**config.mk**
```make
export PLATFORM = asap7
export DESIGN_NAME = bumpy_hit_detector
export DESIGN_NICKNAME = d
export VERILOG_FILES = /design/src/rtl/bumpy_hit_detector.sv
export SDC_FILE = /design/constraint.sdc
export NUM_CORES = 1
export LEC_CHECK = 0
export ABC_CLOCK_PERIOD_IN_PS = 330
export BUFFER_PORTS_ARGS = -buffer_cell BUFx2_ASAP7_75t_R
export CORE_ASPECT_RATIO = 1.25
export CORE_MARGIN = 0.75
export CORE_UTILIZATION = 60
export CORNER = TC
export CTS_BUF_LIST = BUFx4_ASAP7_75t_R
export DETAILED_ROUTE_END_ITERATION = 8
export PLACE_DENSITY_LB_ADDON = 0.05
export SLEW_MARGIN = 20
export SYNTH_ARGS = -nofsm -noshare
export SYNTH_HDL_FRONTEND = slang
export SYNTH_SLANG_ARGS = --single-unit
```
**constraint.sdc**
```tcl
# times in ps, capacitances in fF
create_clock -name clk -period 330 [get_ports clk]
set_clock_uncertainty 5 [all_clocks]
set_input_delay 33 -clock clk [delete_from_list [all_inputs] [get_ports clk]]
set_output_delay 33 -clock clk [all_outputs]
set_load 5 [all_outputs]
```
**src/rtl/bumpy_hit_detector.sv**
```systemverilog
// rtl/bumpy_hit_detector.sv - smiley/brick overlap edge classifier publishing per-frame collision levels
//
// Purpose: watches the VGA pixel stream, counts pixels where the smiley and a
// brick draw at the same time, sorts them into the four edge bands of the
// smiley bounding box and, at every frame boundary, publishes the previous
// frame's result as levels held for the whole next frame.
//
// Ports:
//   clk           system clock
//   reset         synchronous, active-high reset
//   startOfFrame  one-cycle pulse per frame
//   pixelX/Y      current scan position (11-bit signed)
//   topLeftX/Y    smiley top-left corner (11-bit signed)
//   smileyDR      smiley drawing request
//   brickDR       brick drawing request
//   EndGame       respawn in progress; starts the grace period
//   collision     any edge (or interior) hit in the last published frame
//   HitEdgeCode   bit0 bottom, bit1 right, bit2 top, bit3 left
//   hitPulse      one-cycle strobe when a result with collision=1 is published
module bumpy_hit_detector #(
  parameter int OBJ_W         = 32,
  parameter int OBJ_H         = 32,
  parameter int EDGE_BAND     = 4,
  parameter int HIT_THRESHOLD = 2,
  parameter int COUNT_BITS    = 8,
  parameter int GRACE_FRAMES  = 2
) (
  input  logic        clk,
  input  logic        reset,
  input  logic        startOfFrame,
  input  logic [10:0] pixelX,
  input  logic [10:0] pixelY,
  input  logic [10:0] topLeftX,
  input  logic [10:0] topLeftY,
  input  logic        smileyDR,
  input  logic        brickDR,
  input  logic        EndGame,
  output logic        collision,
  output logic [3:0]  HitEdgeCode,
  output logic        hitPulse
);

  localparam int GW = (GRACE_FRAMES < 2) ? 1 : $clog2(GRACE_FRAMES + 1);

  localparam logic signed [11:0] W_S  = 12'(OBJ_W);
  localparam logic signed [11:0] H_S  = 12'(OBJ_H);
  localparam logic signed [11:0] B_S  = 12'(EDGE_BAND);
  localparam logic signed [11:0] WB_S = 12'(OBJ_W - EDGE_BAND);
  localparam logic signed [11:0] HB_S = 12'(OBJ_H - EDGE_BAND);

  localparam logic [COUNT_BITS-1:0] CNT_MAX = '1;
  localparam logic [COUNT_BITS-1:0] TH_C    = COUNT_BITS'(HIT_THRESHOLD);

  typedef enum logic [1:0] {IDLE, ARMED, GRACE} state_e;

  // Stage 1: offsets relative to the smiley box, overlap flag, delayed SOF.
  logic signed [11:0] off_x_d, off_y_d;
  logic signed [11:0] off_x_q, off_y_q;
  logic               ovl_q, sof1_q, sof2_q;

  assign off_x_d = {pixelX[10], pixelX} - {topLeftX[10], topLeftX};
  assign off_y_d = {pixelY[10], pixelY} - {topLeftY[10], topLeftY};

  // Stage 2 state.
  state_e              state_q;
  logic [GW-1:0]       grace_q;
  logic [COUNT_BITS-1:0] cnt_q [4];
  logic [COUNT_BITS-1:0] cnt_d [4];
  logic                int_q, int_d;

  logic       in_box, valid, accept, interior_hit, col_w;
  logic [3:0] edge_hit, hits_w;

  always_comb begin
    in_box = !off_x_q[11] && (off_x_q < W_S) && !off_y_q[11] && (off_y_q < H_S);
    valid  = ovl_q && in_box;

    edge_hit[0] = valid && (off_y_q >= HB_S);
    edge_hit[1] = valid && (off_x_q >= WB_S);
    edge_hit[2] = valid && (off_y_q < B_S);
    edge_hit[3] = valid && (off_x_q < B_S);
    interior_hit = valid && (edge_hit == 4'b0000);

    // Pixels count while armed; on the frame boundary that arms the block
    // (first SOF out of IDLE, last SOF of the grace period) the concurrent
    // pixel already belongs to the new frame.
    accept = (state_q == ARMED) ||
             (sof2_q && ((state_q == IDLE) ||
                         ((state_q == GRACE) && (grace_q <= GW'(1)))));

    for (int i = 0; i < 4; i++) begin
      cnt_d[i] = sof2_q ? '0 : cnt_q[i];
      if (accept && edge_hit[i] && (cnt_d[i] != CNT_MAX)) begin
        cnt_d[i] = cnt_d[i] + 1'b1;
      end
    end
    int_d = (sof2_q ? 1'b0 : int_q) | (accept && interior_hit);

    for (int i = 0; i < 4; i++) begin
      hits_w[i] = (cnt_q[i] >= TH_C);
    end
    col_w = (|hits_w) | int_q;
  end

  always_ff @(posedge clk) begin
    if (reset) begin
      off_x_q     <= '0;
      off_y_q     <= '0;
      ovl_q       <= 1'b0;
      sof1_q      <= 1'b0;
      sof2_q      <= 1'b0;
      state_q     <= IDLE;
      grace_q     <= '0;
      for (int i = 0; i < 4; i++) cnt_q[i] <= '0;
      int_q       <= 1'b0;
      collision   <= 1'b0;
      HitEdgeCode <= 4'b0000;
      hitPulse    <= 1'b0;
    end else begin
      off_x_q  <= off_x_d;
      off_y_q  <= off_y_d;
      ovl_q    <= smileyDR & brickDR;
      sof1_q   <= startOfFrame;
      sof2_q   <= sof1_q;
      hitPulse <= 1'b0;
      for (int i = 0; i < 4; i++) cnt_q[i] <= cnt_d[i];
      int_q    <= int_d;

      // EndGame overrides a coincident frame boundary.
      if (EndGame) begin
        state_q     <= GRACE;
        grace_q     <= GW'(GRACE_FRAMES);
        for (int i = 0; i < 4; i++) cnt_q[i] <= '0;
        int_q       <= 1'b0;
        collision   <= 1'b0;
        HitEdgeCode <= 4'b0000;
      end else if (sof2_q) begin
        unique case (state_q)
          IDLE: begin
            state_q     <= ARMED;
            collision   <= 1'b0;
            HitEdgeCode <= 4'b0000;
          end
          ARMED: begin
            HitEdgeCode <= hits_w;
            collision   <= col_w;
            hitPulse    <= col_w & ~hitPulse;
          end
          GRACE: begin
            collision   <= 1'b0;
            HitEdgeCode <= 4'b0000;
            if (grace_q <= GW'(1)) begin
              grace_q <= '0;
              state_q <= ARMED;
            end else begin
              grace_q <= grace_q - 1'b1;
            end
          end
          default: state_q <= IDLE;
        endcase
      end
    end
  end

endmodule

```
==> Yosys cells after proc, flatten, opt, wreduce, memory -nomap -nowiden <==
Memory sizes are Yosys's and may differ from the RTL's.
Index checks and enable logic that the tools add are counted.
{ "totals": {"register_bits": 38, "ram_bits": 32, "in_bits": 50, "output_inout_bits": 6, "word_cells": 127, "mem_count": 1} }
{ "classes": {"add_sub_neg": 7, "order_cmp": 11, "n_eq_ne": 9, "n_mux": 33, "n_bitwise": 15, "reduce_logical": 38} }
{ "memory_table": {"columns": ["name", "words", "width", "rd", "rd_ports_with_merged_regs", "wr", "line_no", "text"], "rows": [
  ["cnt_q", 4, 8, 4, 0, 4, "67", "logic [COUNT_BITS-1:0] cnt_q [4];"]
]} }
{ "op_table": {"columns": ["operator", "n"], "rows": [
  ["$mux W8", 16],
  ["$add A8 B1 Y8 const B", 4],
  ["$ge A8 B2 Y1 const B", 4],
  ["$ne A8 B8 Y1 const B", 4],
  ["$ge A12 B6 Y1 const B", 2],
  ["$lt A12 B4 Y1 const B", 2],
  ["$lt A12 B7 Y1 const B", 2],
  ["$sub A11 B11 Y12", 2],
  ["$logic_and A1 B1 Y1", 20],
  ["$mux W2", 7],
  ["$or A1 B1 Y1", 10],
  ["$pmux W4 S2", 1],
  ["$reduce_or A4 Y1", 2],
  ["$mux W1", 7],
  ["$pmux W2 S3", 1],
  ["$reduce_and A2 Y1", 3],
  ["$reduce_and A3 Y1", 2],
  ["$reduce_bool A2 Y1", 3],
  ["$logic_not A4 Y1", 1],
  ["$reduce_or A2 Y1", 2],
  ["$ne A3 B2 Y1 const B", 1],
  ["$not A1 Y1", 3],
  ["$and A1 B1 Y1", 2],
  ["$eq A2 B1 Y1 const B", 1],
  ["9 further kinds", 11]
]} }

==> Logic depth before layout (Yosys ltp) <==
Gate-level depths: netlist of the first run.
{ "logic_depth": {"ltp_word": 11, "ltp_mapped": 9, "depth_no_buf": 9} }

==> Worst setup path after synthesis of the first run <==
No wires, ideal clock.
{ "synth_path": {"path_kind": "reg2reg", "from": "reg state_q[0]", "to": "mem cnt_q[3][2]", "setup_time_ps": 20.6, "t_arrival_ps": 280.1, "required_ps": 304.4, "setup_slack_ps": 24.3, "stages_incl_launch_ff": 8, "path_buffers": 1, "path_cell_list": "DFFHQNx1 -> BUFx6f -> AOI21x1 -> AO21x2 -> OR4x2 -> OR4x2 -> OR4x1 -> NAND2x1"} }
{ "synth_lines": {"columns": ["item", "line_no", "text"], "rows": [
  ["start, declared", "65", "state_e state_q;"],
  ["start signal, assigned", "112", "state_q <= IDLE;"],
  ["start signal, assigned", "131", "state_q <= GRACE;"],
  ["start signal, assigned", "140", "state_q <= ARMED;"],
  ["end, declared", "67", null]
]} }

==> metrics.md, run 1 <==
| Metric | Value |
|---|---|
| Placed cell count | roughly 600 |
| Bufs and invs on worst path | 0 |
| Ys flop type | DFFHQNx1 |
| Clock transition at the registers of the reported paths | between 20 and 25 ps |
| Routability-driven placement congestion ratio | 0.6134 |
| Gate Count Post-Synth | around 460 |
| WHS Path Cells | 3 |
| Syn_area_per_cell | approximately 0.13 um^2 |
| Worst-path maximum fanout | 8 |
| CTS max path bufs | 2 |
| Max Freq | 3.162 GHz |
| Final Hold Fails | 0 |
| Reg power frac | between 40% and 50% |
| Residual DRC | 0 |
| Netlist Area Pre-Place | 59.52 um^2 |
| Syn nets | 518 |
| Synth-to-Final Area Change | 14.70% |
| Status | completed |
| Die area | approximately 130 um^2 |
| Total iterations of the first detailed-routing run | 4 |
| WP data arrival | around 360 ps |
| DR iter-0 viols | ~100 |
| M2 wire length | between 300 and 400 um |
| Die X | about 10 um |
| Endpoint, Worst Hold | off_y_q[10] |
| R2R setup slack | roughly 14 ps |
| Max_cap viols | 0 |
| # nets final | 595 |
| DIE HEIGHT | roughly 13 um |
| Std-Cell Rows | 41 |
| DP Wirelength | around 790 um |
| Vias per cell | 6.525 |
| Total Routing Usage GR | 9.357% |
| Share of layout cells above drive strength 1 | 41.58% |
| Hold_buf cts | 9 |
| Count of different cell masters after synthesis | 37 |
| Skew-Pair Late Insertion Delay | just over 60 ps |
| Asr flop ratio synth | 0% |
| Reg2Reg Launch Point | off_x_q[6] |
| Pin count of the biggest net entering global routing | 19 |
| Io pins | between 50 and 60 |
| Ant. Diodes | 0 |
| Period utilisation layout | around 96% |
| Worst Setup End Kind | flop |
| Post-CTS resize count | 0 |
| Hold Crit Start | pixelY[10] |
| Largest stage delay on the critical path | 61 ps |
| Worst slew margin | 66.05% |
| Internal power | roughly 380 uW |
| Initial core utilization | 60.71% |
| Commonest non-fill, non-tap cell in the layout | DFFHQNx1 |
| Crit start category | flop |
| Htree depth | 3 |
| Fin cells | 628 |
| Clk pwr share | between 20% and 30% |
| R2r endpoint | cnt_q[3][2] |
| CTS sink count | 66 |
| Vias | 4,098 |
| Worst-Margin Slew | about 110 ps |
| Setup Buffers After CTS | 0 |
| Total Wirelength | between 900 and 1000 um |
| Min-Delay Path Class | primary input to flop |
| Final setup TNS | 0 ps |
| Worst r2r path cells | 6 |
| Top delay family on crit path | simple AND/OR/NAND/NOR gates |
| Util after Layout | between 60 and 70% |
| Slew Viols, Final | 0 |
| M3 routed WL | around 530 um |
| Minimum clock period | between 300 and 400 ps |
| M4 routed WL | between 50 and 60 um |
| Register area share after synthesis | about a third |
| YS warnings | 1 |
| Most frequent cells in the layout | DFFHQNx1 (66), BUFx2 (64), INVx1 (56), AND2x2 (41), AND3x1 (28) |
| CTS Buf Count | 9 |
| RSZ-0062 raised after global routing | no |
| Global-route wire length before repair | approximately 1600 um |
| Slowest CP cell | OR4x2 |
| CP required | between 300 and 400 ps |
| Grt total ovfl | 0 |
| Cell Chain, Critical Path | AND4x1 > NAND2x1 > OR4x2 > OR4x2 > OR4x1 > NAND2x1 |
| CTS tree | done |
| Wirelength per Cell | ~1.5 um |
| P_sw | ~140 uW |
| WHS | between 1.5 and 2 ps |
| Seq cells post-synth | 66 |
| Number of antenna-violating nets in the routed design | 0 |
| Final setup vio count | 0 |
| Clock Tree Root | BUFx4 |
| IO Port Bufs | 55 |
| Number of global-route vias before repair | approximately 4,100 |
| Setup Crit Path Kind | flop to flop |
| Switching share of power | between 20 and 30% |
| Power Density | roughly 7600 nW/um^2 |
| Combinational share of power | between 20 and 25% |
| LEAKAGE | between 50 and 60 nW |
| Core area | about 98 um^2 |
| Peak supply drop | between 3 and 4 mV |
-- per-layer routing --
metal,global-route usage (%),vias up,part of all wire [%]
M7,0,-,0
M6,0,0,0
M5,3.217,0,2.4
M4,2.479,34,5.7
M3,21.31,166,55
M2,18.13,2140,37
M1,-,1758,-
-- stage by stage --
| step | setup WS (ps) | power [mW] | instance area, um^2 |
|---|---|---|---|
| after CTS | 14.10 | 0.5233 | 68.26 |
| after floorplan | 24.35 | 0.3579 | 59.52 |
| after global routing | 5.360 | 0.5368 | 68.26 |
| final | 13.75 | 0.5201 | 68.26 |
| after detailed placement | 4.322 | 0.3816 | 66.15 |
| after global placement | 8.549 | 0.3802 | 66.15 |
-- logic make-up after synthesis --
family	synth area share [%]
XOR/XNOR	8.893
flip-flops	32.34
AO/OA/AOI/OAI	19.79
buffers and inverters	6.124
AND/OR/NAND/NOR	29.50
adder cells (fa/ha/maj)	3.356
-- sequential cells by signal, indices dropped and copies added (netlist names) --
signal / cells
off_y_q: 10
ovl_q: 1
hitPulse: 1
int_q: 1
state_q: 2
sof1_q: 1
sof2_q: 1
off_x_q: 10
cnt_q: 32
HitEdgeCode: 4
collision: 1
grace_q: 2
-- synthesized netlist by cell type (3+ instances only) --
| cell type | number | area (um^2) |
|---|---|---|
| AND3x1 | 28 | 2.449 |
| BUFx2 | 8 | 0.5832 |
| AND2x2 | 41 | 3.587 |
| FAx1 | 4 | 0.8165 |
| XNOR2x2 | 20 | 3.208 |
| AO21x1 | 13 | 1.137 |
| XOR2x2 | 13 | 2.085 |
| NAND2x1 | 20 | 1.750 |
| NOR2x1 | 26 | 2.274 |
| AO31x2 | 4 | 0.9331 |
| OAI21x1 | 12 | 1.400 |
| OAI22x1 | 12 | 1.750 |
| OR4x1 | 11 | 1.123 |
| AOI211x1 | 4 | 0.6998 |
| AO22x1 | 3 | 0.3937 |
| AND4x1 | 15 | 1.531 |
| DFFHQNx1 | 66 | 19.25 |
| BUFx3 | 3 | 0.2624 |
| OR2x2 | 12 | 1.050 |
| NOR3x1 | 3 | 0.4811 |
| OR3x1 | 15 | 1.312 |
| AO32x1 | 4 | 0.4666 |
| MAJx2 | 9 | 1.181 |
| OA211x2 | 7 | 0.8165 |
| AOI21x1 | 10 | 1.166 |
| OR5x1 | 10 | 1.166 |
| NAND3x1 | 3 | 0.4811 |
| INVx1 | 56 | 2.449 |
| OA21x2 | 20 | 2.041 |
-- tightest hold or removal path: stages --
cell    delay [ps]
BUFx2           16
FAx1            13
AND2x2          20
-- layout make-up --
class / count / area [um^2]
Clock buffer: 12 / 1.225
Inverter: 57 / 2.508
Multi-Input combinational cell: 328 / 36.63
Clock inverter: 4 / 0.2333
Tap cell: 82 / 2.391
Sequential cell: 66 / 19.25
Fill cell: 532 / 29.77
Timing Repair Buffer: 79 / 6.036
-- power by group through the flow --
stage | Sequential, mW | Combinational (mW) | Clock, mW
after floorplan | 0.264 | 0.0938 | 0
after global placement | 0.265 | 0.115 | 0
after detailed placement | 0.265 | 0.116 | 0
after CTS | 0.256 | 0.118 | 0.149
after global routing | 0.256 | 0.124 | 0.157
final | 0.256 | 0.118 | 0.147
-- worst max-delay path by stage --
stage,from,endpoint,slack (ps),cells past startpoint
finish,off_x_q[6],cnt_q[3][2],14,6
global route,grace_q[1],cnt_q[3][2],5,6
CTS,off_x_q[6],cnt_q[3][2],14,6
detailed placement,pixelY[5],off_y_q[10],4,9
global placement,pixelY[5],off_y_q[10],9,9
floorplan,state_q[0],cnt_q[3][2],24,7
(Power assumes the default switching activity.)
==> inputs of run 2 (changes only) <==
--- a/config.mk
+++ b/config.mk
@@ -13,7 +13,7 @@
 export CORNER = TC
 export CTS_BUF_LIST = BUFx4_ASAP7_75t_R
 export DETAILED_ROUTE_END_ITERATION = 8
-export PLACE_DENSITY_LB_ADDON = 0.05
+export PLACE_DENSITY = 0.83
 export SLEW_MARGIN = 20
 export SYNTH_ARGS = -nofsm -noshare
 export SYNTH_HDL_FRONTEND = slang
==> metrics.md, run 2 (synthesis gave the netlist of run 1 again) <==
| Metric | Value |
|---|---|
| Status | completed |
| Area occupied by multi-input gates | 36.63 um^2 (unchanged) |
| Vias | 4,160 (+1.5%) |
| CTS sink count | 66 (unchanged) |
| Io pins | 56 (unchanged) |
| Placed cell count | 601 (-0.33%) |
| Clock transition at the registers of the reported paths | 20 ps (about the same) |
| Worst slew margin | 66.89% (+0.84 points) |
| Clock Tree Root | BUFx4 |
| Number of global-route vias before repair | 4,148 (+1.7%) |
| Worst Setup End Kind | flop |
| WHS | 4.344 ps (+2.487 ps) |
| Core area | 98.04 um^2 (unchanged) |
| Vias per cell | 6.635 (+1.7%) |
| CTS tree | done |
| Share of layout cells above drive strength 1 | 41.47% (-0.11 points) |
| Setup Buffers After CTS | 0 (unchanged) |
| Grt total ovfl | 0 (unchanged) |
| Util after Layout | 69.44% (-0.19 points) |
| Ant. Diodes | 0 (unchanged) |
| DIE HEIGHT | 12.64 um (unchanged) |
| M4 routed WL | 53 um (-3.6%) |
| Std-Cell Rows | 41 (unchanged) |
| Setup Crit Path Kind | flop to flop |
| Total Routing Usage GR | 9.239% (-0.12 points) |
| Total Wirelength | 955 um (-0.83%) |
| Die area | 131.5 um^2 (unchanged) |
| Fin cells | 627 (-0.16%) |
| Final setup TNS | 0 ps (unchanged) |
| DR iter-0 viols | 93 (-8.8%) |
| Peak supply drop | 3.128 mV (+0.72%) |
| M3 routed WL | 531 um (unchanged) |
| CTS max path bufs | 2 (unchanged) |
| RSZ-0062 raised after global routing | no |
| Number of antenna-violating nets in the routed design | 0 (unchanged) |
| Worst-Margin Slew | 106.0 ps (-2.688 ps) |
| LEAKAGE | 58.18 nW (-0.78%) |
| Minimum clock period | 317.4 ps (+1.098 ps) |
| Final Hold Fails | 0 (unchanged) |
| Synth-to-Final Area Change | 14.38% |
| Commonest non-fill, non-tap cell in the layout | DFFHQNx1 |
| Period utilisation layout | 96.17% (+0.33 points) |
| Htree depth | 3 (unchanged) |
| Routability-driven placement congestion ratio | 0.5515 (-10%) |
| Power, Total | 512.6 uW (-1.4%) |
| Slew Viols, Final | 0 (unchanged) |
| Most frequent cells in the layout | DFFHQNx1 (66), BUFx2 (65), INVx1 (56), AND2x2 (41), AND3x1 (28) |
| # nets final | 594 (-0.17%) |
| Fill count | 486 (-8.6%) |
| Max_cap viols | 0 (unchanged) |
| CP required | 374 ps (about the same) |
| Die X | 10.41 um (unchanged) |
| Max FFs per register | 32 (unchanged) |
| Skew-Pair Late Insertion Delay | 61 ps (about the same) |
| Crit start category | flop |
| Residual DRC | 0 (unchanged) |
| CTS Buf Count | 9 (unchanged) |
| WP data arrival | 362 ps (about the same) |
| Largest regs | cnt_q x32, off_x_q x10, off_y_q x10 |
| Worst-path maximum fanout | 21 (+13) |
| Wirelength per Cell | 1.523 um (-0.67%) |
| Pin count of the biggest net entering global routing | 23 (+4) |
| Global-route wire length before repair | 1644 um (+0.43%) |
| Storage cell area | 19.25 um^2 (unchanged) |
| M2 wire length | 342 um (-3.1%) |
| Final setup vio count | 0 (unchanged) |
| Power Density | 7530 nW/um^2 (-1.2%) |
| Max Freq | 3.151 GHz (-0.35%) |
| Initial core utilization | 60.71% (unchanged) |
| DP Wirelength | 773.9 um (-1.7%) |
| Largest reg by FF count | cnt_q |
| Total iterations of the first detailed-routing run | 4 (unchanged) |
| IO Port Bufs | 55 (unchanged) |
| Min-Delay Path Class | primary input to flop |
[run 2: cell types whose count changed in the layout (fill, tap and decap cells not counted)]
cell / change
INVx2: +2
BUFx4: -2
BUFx2: +1
BUFx3: -2
[run 2: routing by layer]
metal | track usage [%] | vias to the layer above | share of wire [%]
M1 | - | 1756 | -
M2 | 17.79 | 2196 | 36
M3 | 21.49 | 174 | 56
M4 | 1.775 | 34 | 5.5
M5 | 3.373 | 0 | 2.8
M6 | 0 | 0 | 0
M7 | 0 | - | 0
[run 2: final cells by class]
cell class,count,share of cell area (%)
Clock buffer,10,1.499
Clock inverter,6,0.5140
Inverter,57,3.684
Multi-Input combinational cell,328,53.80
Sequential cell,66,28.27
Tap cell,82,3.513
Timing Repair Buffer,78,8.717
[run 2: what timing repair did]
action | CTS | global route
endpoints found under the hold margin | 6 | 2
hold buffers | 8 | 2
gates resized for setup | 0 | 0
[run 2: report_power, final]
part           switching (mW)  internal [mW]  total, mW
sequential            0.00657          0.249      0.255
combinational          0.0569         0.0614      0.118
clock                  0.0803         0.0586      0.139
total                   0.144          0.369      0.513
[run 2: critical path: stages (launching register included)]
cell      delay (ps)
DFFHQNx1          72
INVx2             15
BUFx6f            29
OR5x1             58
NOR2x1            20
OR3x1             43
OA211x2           38
OA21x2            21
[run 2: final timing paths]
path               start           to  slack [ps]  cells after the start
min          topLeftY[7]   off_y_q[8]           4                      3
max               sof2_q  cnt_q[0][5]          13                      7
min reg2reg       sof1_q       sof2_q          45                      1
max reg2reg       sof2_q  cnt_q[0][5]          13                      7
[run 2: per-stage QoR]
stage | setup slack (ps) | instance area, um^2
3_3_place_gp | 9.154 | 65.97
5_1_grt | 3.122 | 68.07
3_5_place_dp | 5.122 | 65.97
2_1_floorplan | 24.35 | 59.52
6_report | 12.65 | 68.07
4_1_cts | 12.55 | 67.93
==> inputs of run 3 (changes only) <==
--- a/config.mk
+++ b/config.mk
@@ -5,15 +5,18 @@
 export SDC_FILE = /design/constraint.sdc
 export NUM_CORES = 1
 export LEC_CHECK = 0
+export ABC_AREA = 1
 export ABC_CLOCK_PERIOD_IN_PS = 330
 export BUFFER_PORTS_ARGS = -buffer_cell BUFx2_ASAP7_75t_R
+export CELL_PAD_IN_SITES_DETAIL_PLACEMENT = 0
+export CELL_PAD_IN_SITES_GLOBAL_PLACEMENT = 1
 export CORE_ASPECT_RATIO = 1.25
 export CORE_MARGIN = 0.75
-export CORE_UTILIZATION = 60
+export CORE_UTILIZATION = 47
 export CORNER = TC
 export CTS_BUF_LIST = BUFx4_ASAP7_75t_R
 export DETAILED_ROUTE_END_ITERATION = 8
-export PLACE_DENSITY = 0.83
+export PLACE_DENSITY_LB_ADDON = 0.1
 export SLEW_MARGIN = 20
 export SYNTH_ARGS = -nofsm -noshare
 export SYNTH_HDL_FRONTEND = slang
==> metrics.md, run 3 <==
| Metric | Value |
|---|---|
| Residual DRC | 0 (unchanged) |
| Total iterations of the first detailed-routing run | 4 (unchanged) |
| Slew Viols, Final | 0 (unchanged) |
| Most frequent cells after synthesis | INVx1 (95), DFFHQNx1 (66), NOR2x1 (63) |
| Ant. Diodes | 0 (unchanged) |
| Largest regs | cnt_q x32, off_x_q x10, off_y_q x10 |
| Die area | 175.1 um^2 (+33%) |
| Min-Delay Path Class | primary input to flop |
| Top post-synthesis cells by area | DFFHQNx1 (30%), NOR2x1 (8.5%), NAND2x1 (7.3%) |
| Pin count of the biggest net entering global routing | 20 (-13%) |
| Worst-Margin Slew | 145.0 ps (+39.03 ps) |
| Vias per cell | 5.824 (-12%) |
| M4 routed WL | 48 um (-9.4%) |
| Storage cell area | 19.25 um^2 (unchanged) |
| # nets final | 681 (+15%) |
| WHS Path Cells | 3 (unchanged) |
| Final setup TNS | 0 ps (unchanged) |
| CP required | 374 ps (about the same) |
| Max Freq | 3.151 GHz (about the same) |
| Util after Layout | 54.47% (-15 points) |
| Vias | 4,228 (+1.6%) |
| Routability-driven placement congestion ratio | 0.5665 (+2.7%) |
| Synth-to-Final Area Change | 14.44% (about the same) |
| Asr flop ratio synth | 0% (unchanged) |
| Largest reg by FF count | cnt_q |
| Io pins | 56 (unchanged) |
| Setup Crit Path Kind | flop to flop |
| CTS Buf Count | 9 (unchanged) |
| Worst Setup End Kind | flop |
| Xor/xnor cell area share of the yosys netlist | 4.219% (-4.7 points) |
| Area occupied by multi-input gates | 40.04 um^2 (+9.3%) |
| R2R setup slack | 13 ps (about the same) |
| Netlist Area Pre-Place | 64.62 um^2 (+8.6%) |
| Top cell type's share of synthesized area | 29.78% (-2.6 points) |
| Number of global-route vias before repair | 4,222 (+1.8%) |
| Core area | 135.8 um^2 (+38%) |
| Max FFs per register | 32 (unchanged) |
| Ys flop type | DFFHQNx1 |
| M2 wire length | 386 um (+13%) |
| YS warnings | 1 (unchanged) |
| Most frequent cells in the layout | INVx1 (95), DFFHQNx1 (66), BUFx2 (64), NOR2x1 (63), NAND2x1 (54) |
| Combinational share of power | 23.6% (+0.5 points) |
| DIE HEIGHT | 14.61 um (+16%) |
| Wirelength per Cell | 1.344 um (-12%) |
| Most common cell in the netlist | INVx1 |
| DR iter-0 viols | 41 (-56%) |
| Syn_area_per_cell | 0.1177 um^2 (-8.2%) |
| CTS sink count | 66 (unchanged) |
| Gate Count Post-Synth | 549 (+18%) |
| Initial core utilization | 47.59% (-13 points) |
| Htree depth | 3 (unchanged) |
| Peak supply drop | 2.538 mV (-19%) |
| Status | completed |
| Seq cells post-synth | 66 (unchanged) |
| DP Wirelength | 817.7 um (+5.7%) |
| Crit start category | flop |
| Power, Total | 511.5 uW (-0.23%) |
| Worst r2r path cells | 9 (+2) |
| M3 routed WL | 513 um (-3.4%) |
| Minimum clock period | 317.3 ps (-0.008400 ps) |
| Skew-Pair Late Insertion Delay | 62 ps (about the same) |
| Syn nets | 603 (+16%) |
| Std-Cell Rows | 48 (+17%) |
| CTS max path bufs | 2 (unchanged) |
| Switching share of power | 29.44% (+1.4 points) |
| Number of antenna-violating nets in the routed design | 0 (unchanged) |
| WHS | 8.939 ps (+4.595 ps) |
| Power Density | 6916 nW/um^2 (-8.2%) |
| LEAKAGE | 60.23 nW (+3.5%) |
| Count of different cell masters after synthesis | 36 (-2.7%) |
| P_sw | 150.6 uW (+4.7%) |
| Final Hold Fails | 0 (unchanged) |
| IO Port Bufs | 55 (unchanged) |
| Yosys top cell by area | DFFHQNx1 |
| Period utilisation layout | 96.16% (about the same) |
| Share of layout cells above drive strength 1 | 30.79% (-11 points) |
| Post-synthesis simple-gate area fraction | 36.24% (+6.7 points) |
| Largest family of logic cells by synthesized area | simple AND/OR/NAND/NOR gates |
| Worst slew margin | 54.69% (-12 points) |
| Clock transition at the registers of the reported paths | 21 ps (about the same) |
| Reg power frac | 49.5% (-0.3 points) |
| Fill count | 775 (+59%) |
| Compound-Gate Fraction of Synth Area | 19.43% (-0.37 points) |
| Global-route wire length before repair | 1700 um (+3.4%) |
| Grt total ovfl | 0 (unchanged) |
| Register area share after synthesis | 29.78% (-2.6 points) |
| Total Wirelength | 976 um (+2.2%) |
| Clk pwr share | 26.9% (-0.2 points) |
| Clock Tree Root | BUFx4 |
| Die X | 11.99 um (+15%) |
| Adder-Cell Fraction of Synth Area | 2.076% (-1.3 points) |
| WP data arrival | 362 ps (about the same) |
| RSZ-0062 raised after global routing | no |
| CTS tree | done |
| Worst-path maximum fanout | 15 (-29%) |
| Internal power | 360.8 uW (-2.2%) |
| Max_cap viols | 0 (unchanged) |
| Commonest non-fill, non-tap cell in the layout | INVx1 |
| Final setup vio count | 0 (unchanged) |
| Total Routing Usage GR | 7.191% (-2.0 points) |
[run 3: cell count changes after synthesis, moves of 12 or more]
cell     change
AO21x1      +16
NOR2x2      +14
AOI21x1     +29
OAI22x1     -12
INVx1       +39
AND4x1      -12
NAND2x1     +34
NOR2x1      +37
AND2x2      -15
[run 3: metrics by stage]
stage	cell area, um^2	worst slack, ps	cells
floorplan	64.62	28.63	549
global placement	71.81	12.86	703
detailed placement	71.81	8.531	703
CTS	73.59	7.787	724
global route	73.95	2.887	726
finish	73.95	12.66	726
[run 3: logic make-up (layout without fill, tap and decap cells)]
group / after synthesis / in the layout
adders and majority gates: 8 / 8
and+or+nand+nor: 232 / 232
AOI/OAI and AO/OA: 115 / 115
buffers and inverters: 111 / 192
xor gates and xnor gates: 17 / 17
DFF: 66 / 66
[run 3: path summary, 6_finish.rpt]
path	startpoint	to
max reg2reg	sof2_q	cnt_q[3][6]
min reg2reg	sof1_q	sof2_q
max	sof2_q	cnt_q[3][6]
min	topLeftX[2]	off_x_q[2]
[run 3: power by group through the flow]
stage	clock [mW]	sequential (mW)	combinational [mW]
2_1_floorplan	0	0.263	0.0965
4_1_cts	0.141	0.253	0.122
5_1_grt	0.148	0.254	0.128
6_report	0.137	0.253	0.121
3_3_place_gp	0	0.263	0.119
3_5_place_dp	0	0.263	0.120
[run 3: layout make-up]
class                           count  share of cell area, %
Clock buffer                       10                  1.380
Sequential cell                    66                  26.03
Clock inverter                      4                 0.3352
Timing Repair Buffer               76                  7.808
Multi-Input combinational cell    372                  54.14
Inverter                          102                  6.526
Tap cell                           96                  3.785
[run 3: critical path: stages, from the launching register on]
cell and delay (ps):
DFFHQNx1 55, BUFx6f 32, NOR2x2 22, OAI21x1 35
NOR3x2 50, NAND3x2 31, NOR3x1 22, NAND2x1 24
INVx2 13, NOR2x2 10
[run 3: per-layer routing]
metal / global-route usage, % / part of all wire, %
M7: 0 / 0
M6: 0 / 0
M5: 2.278 / 2.8
M4: 1.747 / 4.9
M3: 16.06 / 53
M2: 14.50 / 40
[run 3: what timing repair did]
action                                  in CTS  in global routing
hold endpoints to repair                     5                  2
gates resized for setup                      0                  2
hold buffers                                 7                  2
setup buffers                                0                  0
endpoints found under the setup margin       0                  1
